<file path="src/rtl/noc_input_port_requester_pkg.sv">
// Shared types and constants for the NoC input-port requester: flit types,
// output-port indices, flit field geometry and the request watchdog limit.
package noc_input_port_requester_pkg;

  localparam int NOC_VC_CHANNEL     = 2;
  localparam int NOC_PORTS          = 5;
  localparam int PORT_LOCAL         = 0;
  localparam int PORT_EAST          = 1;
  localparam int PORT_WEST          = 2;
  localparam int PORT_NORTH         = 3;
  localparam int PORT_SOUTH         = 4;

  // Flit layout from the MSB down: type, dest X, dest Y, payload.
  localparam int FLIT_TYPE_W        = 2;

  localparam int NOC_WATCHDOG_LIMIT = 1024;
  localparam int NOC_WATCHDOG_W     = 16;

  typedef enum logic [1:0] {
    FLIT_HEAD   = 2'b00,
    FLIT_BODY   = 2'b01,
    FLIT_TAIL   = 2'b10,
    FLIT_SINGLE = 2'b11
  } flit_type_e;

  typedef enum logic [1:0] {
    VC_IDLE,
    VC_REQ,
    VC_XFER
  } vc_state_e;

  function automatic logic is_head_type(input flit_type_e t);
    return (t == FLIT_HEAD) || (t == FLIT_SINGLE);
  endfunction

  function automatic logic is_last_type(input flit_type_e t);
    return (t == FLIT_TAIL) || (t == FLIT_SINGLE);
  endfunction

endpackage

</file>
<file path="src/rtl/noc_fifo.sv">
// Per-VC flit FIFO. DEPTH must be a power of two; FLAG_FF_OUT=1 registers the
// full/empty flags so downstream ready is a clean flop output.
module noc_fifo #(
  parameter int DATA_W      = 64,
  parameter int DEPTH       = 4,
  parameter bit FLAG_FF_OUT = 1'b1
) (
  input  logic              noc_clk,
  input  logic              noc_rst_n,
  input  logic              i_push,
  input  logic [DATA_W-1:0] i_data,
  input  logic              i_pop,
  output logic [DATA_W-1:0] o_data,
  output logic              o_full,
  output logic              o_empty
);

  localparam int AW = $clog2(DEPTH);

  logic [DATA_W-1:0] r_mem [DEPTH];
  logic [AW-1:0]     r_wptr, r_rptr;
  logic [AW:0]       r_cnt, w_cnt_nxt;
  logic              w_push, w_pop;

  assign w_push    = i_push & ~o_full;
  assign w_pop     = i_pop & ~o_empty;
  assign w_cnt_nxt = r_cnt + (AW+1)'(w_push) - (AW+1)'(w_pop);
  assign o_data    = r_mem[r_rptr];

  always_ff @(posedge noc_clk or negedge noc_rst_n) begin
    if (!noc_rst_n) begin
      r_wptr <= '0;
      r_rptr <= '0;
      r_cnt  <= '0;
    end else begin
      if (w_push) r_wptr <= r_wptr + 1'b1;
      if (w_pop)  r_rptr <= r_rptr + 1'b1;
      r_cnt <= w_cnt_nxt;
    end
  end

  always_ff @(posedge noc_clk) begin
    if (w_push) r_mem[r_wptr] <= i_data;
  end

  generate
    if (FLAG_FF_OUT) begin : g_flag_ff
      logic r_full, r_empty;
      always_ff @(posedge noc_clk or negedge noc_rst_n) begin
        if (!noc_rst_n) begin
          r_full  <= 1'b0;
          r_empty <= 1'b1;
        end else begin
          r_full  <= (w_cnt_nxt == (AW+1)'(DEPTH));
          r_empty <= (w_cnt_nxt == '0);
        end
      end
      assign o_full  = r_full;
      assign o_empty = r_empty;
    end else begin : g_flag_comb
      assign o_full  = (r_cnt == (AW+1)'(DEPTH));
      assign o_empty = (r_cnt == '0);
    end
  endgenerate

endmodule

</file>
<file path="src/rtl/noc_input_port_requester_vc.sv">
// One virtual channel: FIFO, route latch and IDLE/REQ/XFER claim FSM.
// NOC_REQ_WATCHDOG_EN adds a sticky timeout on long REQ waits.
module noc_input_port_requester_vc
  import noc_input_port_requester_pkg::*;
#(
  parameter int DEPTH   = 4,
  parameter int FLIT_W  = 64,
  parameter int XY_W    = 4,
  parameter int LOCAL_X = 0,
  parameter int LOCAL_Y = 0
) (
  input  logic                 noc_clk,
  input  logic                 noc_rst_n,
  input  logic                 i_valid,
  input  logic [FLIT_W-1:0]    i_flit,
  output logic                 o_ready,
  input  logic [NOC_PORTS-1:0] i_grant,
  output logic [NOC_PORTS-1:0] o_sop,
  output logic [NOC_PORTS-1:0] o_req,
  output logic [NOC_PORTS-1:0] o_eop,
  output logic [NOC_PORTS-1:0] o_free,
  output logic                 o_valid,
  output logic [FLIT_W-1:0]    o_flit,
  output logic [NOC_PORTS-1:0] o_port
`ifdef NOC_REQ_WATCHDOG_EN
  ,
  output logic                 o_err_timeout
`endif
);

  localparam int X_MSB = FLIT_W - 1 - FLIT_TYPE_W;
  localparam int Y_MSB = X_MSB - XY_W;

  vc_state_e            r_state;
  logic [NOC_PORTS-1:0] r_port;
  logic [FLIT_W-1:0]    w_head;
  logic                 w_full, w_empty, w_pop;
  logic                 w_granted, w_xfer, w_last;
  logic [NOC_PORTS-1:0] w_route;
  flit_type_e           w_type;

  noc_fifo #(.DATA_W(FLIT_W), .DEPTH(DEPTH), .FLAG_FF_OUT(1'b1)) u_fifo (
    .noc_clk  (noc_clk),
    .noc_rst_n(noc_rst_n),
    .i_push   (i_valid),
    .i_data   (i_flit),
    .i_pop    (w_pop),
    .o_data   (w_head),
    .o_full   (w_full),
    .o_empty  (w_empty)
  );

  noc_xy_route_calc #(.XY_W(XY_W)) u_route (
    .i_dst_x(w_head[X_MSB -: XY_W]),
    .i_dst_y(w_head[Y_MSB -: XY_W]),
    .i_loc_x(XY_W'(LOCAL_X)),
    .i_loc_y(XY_W'(LOCAL_Y)),
    .o_port (w_route)
  );

  assign w_type    = flit_type_e'(w_head[FLIT_W-1 -: FLIT_TYPE_W]);
  assign w_granted = |(i_grant & r_port);
  // A grant in REQ already moves a flit, so the first transfer does not wait for XFER.
  assign w_xfer    = (r_state != VC_IDLE) & w_granted & ~w_empty;
  assign w_last    = w_xfer & is_last_type(w_type);
  assign w_pop     = w_xfer | ((r_state == VC_IDLE) & ~w_empty & ~is_head_type(w_type));

  assign o_ready = ~w_full;
  assign o_sop   = (r_state == VC_REQ) ? r_port : '0;
  assign o_req   = (r_state != VC_IDLE) ? r_port : '0;
  assign o_eop   = w_last ? r_port : '0;
  assign o_free  = w_last ? r_port : '0;
  assign o_valid = w_xfer;
  assign o_flit  = w_xfer ? w_head : '0;
  assign o_port  = w_xfer ? r_port : '0;

  always_ff @(posedge noc_clk or negedge noc_rst_n) begin
    if (!noc_rst_n) begin
      r_state <= VC_IDLE;
      r_port  <= '0;
    end else begin
      case (r_state)
        VC_IDLE: if (!w_empty && is_head_type(w_type)) begin
          r_port  <= w_route;
          r_state <= VC_REQ;
        end
        VC_REQ:  if (w_last) r_state <= VC_IDLE;
                 else if (w_granted) r_state <= VC_XFER;
        VC_XFER: if (w_last) r_state <= VC_IDLE;
        default: r_state <= VC_IDLE;
      endcase
    end
  end

`ifdef NOC_REQ_WATCHDOG_EN
  logic [NOC_WATCHDOG_W-1:0] r_wd_cnt;
  logic                      r_err;

  always_ff @(posedge noc_clk or negedge noc_rst_n) begin
    if (!noc_rst_n) begin
      r_wd_cnt <= '0;
      r_err    <= 1'b0;
    end else if (r_state == VC_REQ) begin
      if (r_wd_cnt != '1) r_wd_cnt <= r_wd_cnt + 1'b1;
      if (r_wd_cnt >= NOC_WATCHDOG_W'(NOC_WATCHDOG_LIMIT - 1)) r_err <= 1'b1;
    end else begin
      r_wd_cnt <= '0;
    end
  end

  assign o_err_timeout = r_err;
`endif

endmodule

</file>
<file path="src/rtl/noc_xy_route_calc.sv">
// Dimension-ordered XY route: resolve X first, then Y; returns a one-hot port.
module noc_xy_route_calc
  import noc_input_port_requester_pkg::*;
#(
  parameter int XY_W = 4
) (
  input  logic [XY_W-1:0]      i_dst_x,
  input  logic [XY_W-1:0]      i_dst_y,
  input  logic [XY_W-1:0]      i_loc_x,
  input  logic [XY_W-1:0]      i_loc_y,
  output logic [NOC_PORTS-1:0] o_port
);

  always_comb begin
    o_port = '0;
    if (i_dst_x > i_loc_x)      o_port[PORT_EAST]  = 1'b1;
    else if (i_dst_x < i_loc_x) o_port[PORT_WEST]  = 1'b1;
    else if (i_dst_y > i_loc_y) o_port[PORT_NORTH] = 1'b1;
    else if (i_dst_y < i_loc_y) o_port[PORT_SOUTH] = 1'b1;
    else                        o_port[PORT_LOCAL] = 1'b1;
  end

endmodule

</file>
<file path="src/rtl/noc_input_port_requester.sv">
// Router input port: per-VC buffering, XY routing and port claim/release
// toward the output controllers. NOC_REQ_WATCHDOG_EN adds err_timeout.
module noc_input_port_requester
  import noc_input_port_requester_pkg::*;
#(
  parameter int CHANNELS = NOC_VC_CHANNEL,
  parameter int DEPTH    = 4,
  parameter int FLIT_W   = 64,
  parameter int XY_W     = 4,
  parameter int LOCAL_X  = 0,
  parameter int LOCAL_Y  = 0
) (
  input  logic                                 noc_clk,
  input  logic                                 noc_rst_n,
  input  logic [CHANNELS-1:0]                  in_valid,
  input  logic [CHANNELS-1:0][FLIT_W-1:0]      in_flit,
  output logic [CHANNELS-1:0]                  in_ready,
  output logic [NOC_PORTS-1:0][CHANNELS-1:0]   start_of_packet,
  output logic [NOC_PORTS-1:0][CHANNELS-1:0]   request,
  output logic [NOC_PORTS-1:0][CHANNELS-1:0]   end_of_packet,
  output logic [NOC_PORTS-1:0][CHANNELS-1:0]   free,
  input  logic [NOC_PORTS-1:0][CHANNELS-1:0]   grant,
  output logic [CHANNELS-1:0]                  out_valid,
  output logic [CHANNELS-1:0][FLIT_W-1:0]      out_flit,
  output logic [CHANNELS-1:0][NOC_PORTS-1:0]   out_port
`ifdef NOC_REQ_WATCHDOG_EN
  ,
  output logic [CHANNELS-1:0]                  err_timeout
`endif
);

  logic [CHANNELS-1:0][NOC_PORTS-1:0] w_grant, w_sop, w_req, w_eop, w_free;

  // Controllers index [port][vc]; the VC lanes work on [vc][port].
  always_comb begin
    w_grant         = '0;
    start_of_packet = '0;
    request         = '0;
    end_of_packet   = '0;
    free            = '0;
    for (int c = 0; c < CHANNELS; c++) begin
      for (int p = 0; p < NOC_PORTS; p++) begin
        w_grant[c][p]         = grant[p][c];
        start_of_packet[p][c] = w_sop[c][p];
        request[p][c]         = w_req[c][p];
        end_of_packet[p][c]   = w_eop[c][p];
        free[p][c]            = w_free[c][p];
      end
    end
  end

  generate
    for (genvar c = 0; c < CHANNELS; c++) begin : g_vc
      noc_input_port_requester_vc #(
        .DEPTH  (DEPTH),
        .FLIT_W (FLIT_W),
        .XY_W   (XY_W),
        .LOCAL_X(LOCAL_X),
        .LOCAL_Y(LOCAL_Y)
      ) u_vc (
        .noc_clk      (noc_clk),
        .noc_rst_n    (noc_rst_n),
        .i_valid      (in_valid[c]),
        .i_flit       (in_flit[c]),
        .o_ready      (in_ready[c]),
        .i_grant      (w_grant[c]),
        .o_sop        (w_sop[c]),
        .o_req        (w_req[c]),
        .o_eop        (w_eop[c]),
        .o_free       (w_free[c]),
        .o_valid      (out_valid[c]),
        .o_flit       (out_flit[c]),
        .o_port       (out_port[c])
`ifdef NOC_REQ_WATCHDOG_EN
        ,
        .o_err_timeout(err_timeout[c])
`endif
      );
    end
  endgenerate

endmodule

</file>
<file path="config.mk">
export PLATFORM = ihp-sg13g2
export DESIGN_NAME = noc_input_port_requester
export DESIGN_NICKNAME = d
export VERILOG_FILES = /design/src/rtl/noc_input_port_requester_pkg.sv /design/src/rtl/noc_fifo.sv /design/src/rtl/noc_input_port_requester_vc.sv /design/src/rtl/noc_xy_route_calc.sv /design/src/rtl/noc_input_port_requester.sv
export SDC_FILE = /design/constraint.sdc
export NUM_CORES = 1
export LEC_CHECK = 0
export ABC_CLOCK_PERIOD_IN_PS = 1800
export BUFFER_PORTS_ARGS = -buffer_cell sg13g2_buf_2
export CORE_MARGIN = 18
export CORE_UTILIZATION = 58
export DETAILED_ROUTE_END_ITERATION = 7
export PLACE_DENSITY = 0.79
export SLEW_MARGIN = 20
export SYNTH_ARGS = -nofsm -noshare
export SYNTH_HDL_FRONTEND = slang
export SYNTH_HIERARCHICAL = 1
export SYNTH_SLANG_ARGS = --single-unit
</file>
<file path="constraint.sdc">
create_clock -name noc_clk -period 1.8 [get_ports noc_clk]
set_input_delay 0.36 -clock noc_clk [delete_from_list [all_inputs] [get_ports noc_clk]]
set_output_delay 0.36 -clock noc_clk [all_outputs]
set_load 0.05 [all_outputs]
</file>
==> impl_metrics.env, run 1 <==
export IMPL_min_period_over_period_pct=96.4
export IMPL_ys_flop_type="dfrbpq_1"
export IMPL_leakage_uw=1.89
export IMPL_path_depth=8
export IMPL_path_cells="a22oi_1 > nand3_1 > and2_1 > buf_8 > buf_8 > buf_4 > and3_2 > buf_8"
export IMPL_clkTransAtPathRegs_ns=0.02
export IMPL_placed_area_sq_um=53200
export IMPL_grt_pass1_wl_microns=128000
export IMPL_crit_family="buffers and inverters"
export IMPL_fin_nets=2866
export IMPL_taps=0
export IMPL_path_class="reg2out"
export IMPL_first_iter_violations=688
export IMPL_dr_pass1_iters=5
export IMPL_yosysUniqueCellTypes=35
export IMPL_start_util_pct=58.4
export IMPL_ir_drop_mv=12.1
export IMPL_cap_violations=0
export IMPL_syn_inst=1674
export IMPL_post_place_cells=2607
export IMPL_critical_path_slowest_cell="dfrbpq_2"
export IMPL_cpMostUsedCell="buf_8"
export IMPL_dieArea_sq_um=103000
export IMPL_grt_use_metal3_pct=16.5
export IMPL_drive_above_1_share_pct=21.8
export IMPL_grt_overflow=0
export IMPL_wirelength_microns=85000
export IMPL_wl_metal4_microns=785
export IMPL_synth_compound_area_share_pct=0.729
export IMPL_tightest_slew_ns=0.313
export IMPL_clock_path_buffers=3
export IMPL_worst_ep_required_time_ns=1.44
export IMPL_critPathMaxStageDelay_ns=0.22
export IMPL_fin_skew_ns=0.00758
export IMPL_clock_sinks=544
export IMPL_antenna_cells=0
export IMPL_reg2reg_depth=11
export IMPL_endpoint_kind="output pin"
export IMPL_wl_metal2_microns=47600
export IMPL_drv_fanout=1
export IMPL_gp_congestion=0.574
export IMPL_finalMaxSlewViolations=0
export IMPL_io_pin_count=324
export IMPL_synth_comb_area_leader="multiplexers"
export IMPL_hold_class="in2reg"
export IMPL_cts_root_buf="buf_16"
export IMPL_grt_max_degree=17
export IMPL_postSynthAreaPerCell_sq_um=28.2
export IMPL_grt_use_metal4_pct=0
export IMPL_ctsHoldBuffers=0
export IMPL_ant_nets=0
export IMPL_finalHoldViolations=0
export IMPL_syn_to_final_growth_pct=25.5
export IMPL_top_usage_layer="Metal2"
export IMPL_cts_buffers=85
export IMPL_status="complete, but fails checks"
export IMPL_dr_wl_metal3_microns=36600
export IMPL_via_per_inst=5.75
export IMPL_die_height_microns=321
export IMPL_vias=15700
export IMPL_p_per_area_nw_per_um2=985
export IMPL_grt_metal2_usage_pct=26.3
export IMPL_track_usage_pct=10.5
export IMPL_portBuffers=323
export IMPL_max_freq_ghz=0.576
export IMPL_fin_area_sq_um=59300
export IMPL_synth_xor_area_share_pct=0.738
export IMPL_cts_tree="done"
export IMPL_violations="fanout limit"
export IMPL_yosys_area_share_simple_pct=5.69
export IMPL_rows=75
export IMPL_syn_cell_area_sq_um=47200
export IMPL_wl_per_cell_microns=31.1
export IMPL_start_kind="register"
export IMPL_arrival_ns=1.38
export IMPL_fin_crit_ns=1.74
export IMPL_core_area_sq_um=80800
export IMPL_synth_warnings=9
export IMPL_grt_pass1_vias=17500
export IMPL_fin_setup_tns_ns=0
export IMPL_antenna_found_initial=0
export IMPL_clk_latency_ns=0.32
export IMPL_cts_htree_levels=4
export IMPL_critPathMaxFanout=8
export IMPL_synth_mux_area_share_pct=30.5
export IMPL_final_cells=2734
export IMPL_drc=0
export IMPL_relSlewSlack_pct=87.5
export IMPL_critPathBufInv=4
export IMPL_dpl_hpwl_microns=62900
export IMPL_rsz0062_at_grt="true"
export IMPL_seq_area_frac_synth_pct=56.4
export IMPL_die_w_microns=321
export IMPL_synth_seq_cells=544
export IMPL_setup_viol=0
export IMPL_hold_depth=2
## Yosys cell counts, drive strengths merged (4+ instances only)
| library cell | instances | area share [%] |
|---|---|---|
| nor2 | 22 | 0.38 |
| nand2 | 14 | 0.23 |
| and2 | 158 | 3.0 |
| nor4 | 4 | 0.092 |
| xnor2 | 18 | 0.55 |
| nand2b | 20 | 0.41 |
| buf | 122 | 5.8 |
| a22oi | 10 | 0.23 |
| mux4 | 128 | 10 |
| xor2 | 6 | 0.18 |
| dfrbpq | 544 | 56 |
| inv | 10 | 0.12 |
| mux2 | 524 | 20 |
| and4 | 4 | 0.12 |
| nor3 | 12 | 0.32 |
| o21ai | 10 | 0.19 |
| nor2b | 34 | 0.70 |
| a21oi | 10 | 0.19 |
| and3 | 10 | 0.27 |
## per-stage QoR
stage | util, % | total power (uW) | hold slack, ns | worst slack [ns]
floorplan | - | 41600 | 0.298 | 0.151
global placement | 65.8 | 44900 | 0.308 | 0.116
detailed placement | 65.8 | 45400 | 0.309 | 0.117
CTS | 71.8 | 57500 | 0.186 | 0.000683
global route | 73.4 | 60600 | 0.180 | -0.0408
finish | 73.4 | 58400 | 0.253 | 0.0650
## layout make-up
| class | count | area, sq um |
|---|---|---|
| Sequential cell | 544 | 26700 |
| Fill cell | 3079 | 21500 |
| Multi-Input combinational cell | 994 | 17800 |
| Timing Repair Buffer | 539 | 6380 |
| Clock buffer | 97 | 4400 |
| Tie cell | 550 | 3990 |
| Inverter | 10 | 61.7 |
## metal layers
layer,share of wire [%],vias to the layer above
Metal5,0.0035,-
Metal4,0.92,2
Metal3,43,128
Metal2,56,7379
Metal1,-,8199
## cells by family (layout without fill, tap and decap cells)
kind of cell / count (synthesis) / in the layout
XOR/XNOR: 24 / 24
buffers and inverters: 132 / 646
multiplexers: 652 / 652
AND/OR/NAND/NOR: 284 / 284
other: 4 / 550
AO/OA/AOI/OAI: 34 / 34
flip-flops: 544 / 544
## registers in the layout, summed over array words and instances, names as in the netlist
signal                    cells
g_vc.u_vc/u_fifo/o_full       2
g_vc.u_vc/u_fifo/r_mem      512
g_vc.u_vc/r_state             4
g_vc.u_vc/u_fifo/r_wptr       4
g_vc.u_vc/u_fifo/r_rptr       4
g_vc.u_vc/u_fifo/o_empty      2
g_vc.u_vc/r_port             10
g_vc.u_vc/u_fifo/r_cnt        6
## cells in the final DEF, fill, tap and decap left out, types with 4 or more instances in the layout
master | netlist | layout
nor2b_1 | 28 | 28
buf_2 | 10 | 261
nor2_2 | 6 | 6
and3_1 | 10 | 4
and2_2 | 0 | 8
and2_1 | 158 | 150
tielo | 2 | 38
buf_16 | 30 | 101
mux4_1 | 128 | 128
nand2b_1 | 18 | 18
nor3_2 | 6 | 6
and4_1 | 4 | 4
dfrbpq_1 | 544 | 527
xor2_1 | 6 | 6
o21ai_1 | 10 | 10
nand2_1 | 12 | 12
buf_4 | 14 | 117
buf_8 | 36 | 61
xnor2_1 | 18 | 18
dfrbpq_2 | 0 | 17
nor2b_2 | 6 | 6
buf_1 | 32 | 96
a21oi_1 | 10 | 10
a22oi_1 | 10 | 10
and3_2 | 0 | 6
nor2_1 | 16 | 16
tiehi | 2 | 512
nor4_1 | 4 | 4
mux2_1 | 524 | 524
nor3_1 | 6 | 6
inv_1 | 10 | 8
## path summary, 6_finish.rpt
kind,startpoint,endpoint,slack (ns)
max,g_vc[1].u_vc/r_port[1],free[3],0.06
min,in_flit[61],g_vc[0].u_vc/u_fifo/r_mem[1][61],0.25
min reg2reg,g_vc[1].u_vc/u_fifo/r_mem[0][49],g_vc[1].u_vc/u_fifo/r_mem[0][49],0.31
min in group asynchronous,noc_rst_n,g_vc[1].u_vc/u_fifo/r_cnt[2],0.29
max reg2reg,g_vc[0].u_vc/u_fifo/r_rptr[0],g_vc[0].u_vc/u_fifo/r_cnt[2],0.17
max in group asynchronous,noc_rst_n,g_vc[1].u_vc/r_port[2],1.13
## power by group
part / switching [uW] / internal (uW)
Combinational: 8730 / 11100
Clock: 3680 / 7810
Sequential: 2250 / 24800
Total: 14700 / 43700
## timing repair
action,CTS,global route
endpoints found under the hold margin,0,0
resized for setup,78,186
setup buffers,7,23
pin swaps,3,17
setup endpoints to repair,139,155
Power figures use the tool's default switching activity.
==> inputs of run 2 (changes only) <==
--- a/config.mk
+++ b/config.mk
@@ -11,6 +11,7 @@
 export CORE_UTILIZATION = 58
 export DETAILED_ROUTE_END_ITERATION = 7
 export PLACE_DENSITY = 0.79
+export RECOVER_POWER = 50
 export SLEW_MARGIN = 20
 export SYNTH_ARGS = -nofsm -noshare
 export SYNTH_HDL_FRONTEND = slang
==> run 2 against run 1 <==
The flow still finishes with violations (fanout limit). Register-to-register slack lost 0.08 ns. Clock power is essentially flat. Cell area shrank 0.39%. Die area is the same. Highest routed layer is now Metal4. Maximum frequency grew 0.12%. Critical endpoint unchanged. Via count grew 0.11%.
==> impl_metrics.env, run 2 (synthesis results as in run 1) <==
export IMPL_status="complete, but fails checks"
export IMPL_violations="fanout limit"
export IMPL_worst_ep_required_time_ns=1.44
export IMPL_r2r_end="g_vc[1].u_vc/u_fifo/r_mem[3][22]"
export IMPL_endpoint_kind="output pin"
export IMPL_fin_skew_ns=0.00728
export IMPL_die_height_microns=321
export IMPL_cap_violations=0
export IMPL_ctsHoldBuffers=0
export IMPL_core_area_sq_um=80800
export IMPL_start_kind="register"
export IMPL_critical_path_slowest_cell="dfrbpq_2"
export IMPL_path_cells="a22oi_1 > nand3_1 > and2_1 > buf_8 > buf_8 > buf_4 > and3_2 > buf_8"
export IMPL_largest_reg_flops=512
export IMPL_min_period_over_period_pct=96.3
export IMPL_hold_path_startpoint="in_flit[67]"
export IMPL_largest_registers="g_vc.u_vc/u_fifo/r_mem (512), g_vc.u_vc/r_port (10), g_vc.u_vc/u_fifo/r_cnt (6)"
export IMPL_via_per_inst=5.75
export IMPL_rsz0062_at_grt="true"
export IMPL_path_class="reg2out"
export IMPL_setup_viol=0
export IMPL_rows=75
export IMPL_grt_overflow=0
export IMPL_grt_pass1_vias=17500
export IMPL_wirelength_microns=84900
export IMPL_reg2reg_depth=6
export IMPL_grt_pass1_wl_microns=128000
export IMPL_clk_latency_ns=0.32
export IMPL_clkTransAtPathRegs_ns=0.02
export IMPL_drive_above_1_share_pct=20.0
export IMPL_critPathMaxFanout=8
export IMPL_dieArea_sq_um=103000
export IMPL_antenna_found_initial=0
export IMPL_arrival_ns=1.37
export IMPL_finalMaxSlewViolations=0
export IMPL_power_uw=58200
export IMPL_ir_drop_mv=12.1
export IMPL_tightest_slew_ns=0.482
export IMPL_track_usage_pct=10.5
export IMPL_cts_tree="done"
export IMPL_grt_max_degree=17
export IMPL_critPathBufInv=4
export IMPL_dpl_hpwl_microns=62900
export IMPL_relSlewSlack_pct=80.8
export IMPL_regToRegSetupSlack_ns=0.09
export IMPL_vias=15700
export IMPL_drv_fanout=1
export IMPL_cts_buffers=85
export IMPL_hold_depth=2
export IMPL_fin_nets=2866
export IMPL_hold_class="in2reg"
export IMPL_regMostFlops="g_vc.u_vc/u_fifo/r_mem"
export IMPL_clock_path_buffers=3
export IMPL_cpMostUsedCell="buf_8"
export IMPL_cts_htree_levels=4
export IMPL_io_pin_count=324
export IMPL_finalHoldViolations=0
export IMPL_fin_area_sq_um=59100
export IMPL_max_freq_ghz=0.577
export IMPL_clock_sinks=544
export IMPL_wl_per_cell_microns=31.1
export IMPL_fin_crit_ns=1.73
export IMPL_crit_family="buffers and inverters"
export IMPL_r2r_start="g_vc[1].u_vc/u_fifo/o_full"
export IMPL_cts_root_buf="buf_16"
export IMPL_antenna_cells=0
export IMPL_placed_area_sq_um=53200
export IMPL_final_common_cell="dfrbpq_1"
export IMPL_drc=0
export IMPL_die_w_microns=321
export IMPL_hold_end="g_vc[1].u_vc/u_fifo/r_mem[2][3]"
export IMPL_portBuffers=323
export IMPL_leakage_uw=1.90
export IMPL_start_util_pct=58.4
export IMPL_ant_nets=0
export IMPL_first_iter_violations=666
export IMPL_mostFrequentLayoutCells="527 x dfrbpq_1, 524 x mux2_1, 512 x tiehi"
export IMPL_gp_congestion=0.574
export IMPL_critPathMaxStageDelay_ns=0.22
export IMPL_p_per_area_nw_per_um2=986
export IMPL_dr_pass1_iters=4
export IMPL_syn_to_final_growth_pct=25.1
export IMPL_taps=0
[run 2: stage by stage]
stage,hold slack (ns),TNS (ns),utilization (%),setup WS [ns],std cells
2_1_floorplan,0.298,0,-,0.151,2220
3_3_place_gp,0.308,0,65.8,0.116,2607
3_5_place_dp,0.309,0,65.8,0.117,2607
4_1_cts,0.186,0,71.8,0.000683,2711
5_1_grt,0.180,-1.14,73.1,-0.0408,2734
6_report,0.253,0,73.1,0.0670,2734
[run 2: power by group]
part           internal [uW]  switching, uW  total (uW)
sequential             24800           2240       27000
combinational          11000           8710       19700
clock                   7810           3680       11500
[run 2: area by class of cell]
cell class,instances,area [sq um]
multi-input combinational,994,17700
fill,3113,21800
inverter,10,61.7
sequential,544,26700
clock buffer,97,4400
timing repair buffer,539,6220
tie,550,3990
[run 2: worst max path at each step]
stage | startpoint | endpoint | cells past startpoint
2_1_floorplan | grant[2] | free[8] | 7
3_3_place_gp | g_vc[1].u_vc/u_fifo/r_rptr[0] | out_flit[72] | 6
3_5_place_dp | g_vc[1].u_vc/u_fifo/r_rptr[0] | out_flit[72] | 6
4_1_cts | g_vc[1].u_vc/r_port[3] | out_flit[78] | 8
5_1_grt | g_vc[1].u_vc/r_port[0] | out_flit[85] | 8
6_report | g_vc[1].u_vc/r_port[1] | free[3] | 8
[run 2: what timing repair did]
action                     4_1_cts  5_1_grt
setup endpoints to repair      139      155
resized for setup               78      186
pin swaps                        3       17
setup buffers                    7       23
[run 2: routing by layer]
metal   routed length, microns  vias up  part of all wire (%)  GRT usage [%]
Metal5                       0        -                     0              0
Metal1                       -     8202                     -              -
Metal4                     870        0                   1.0              0
Metal2                   47500     7381                    56           26.3
Metal3                   36600      142                    43           16.5
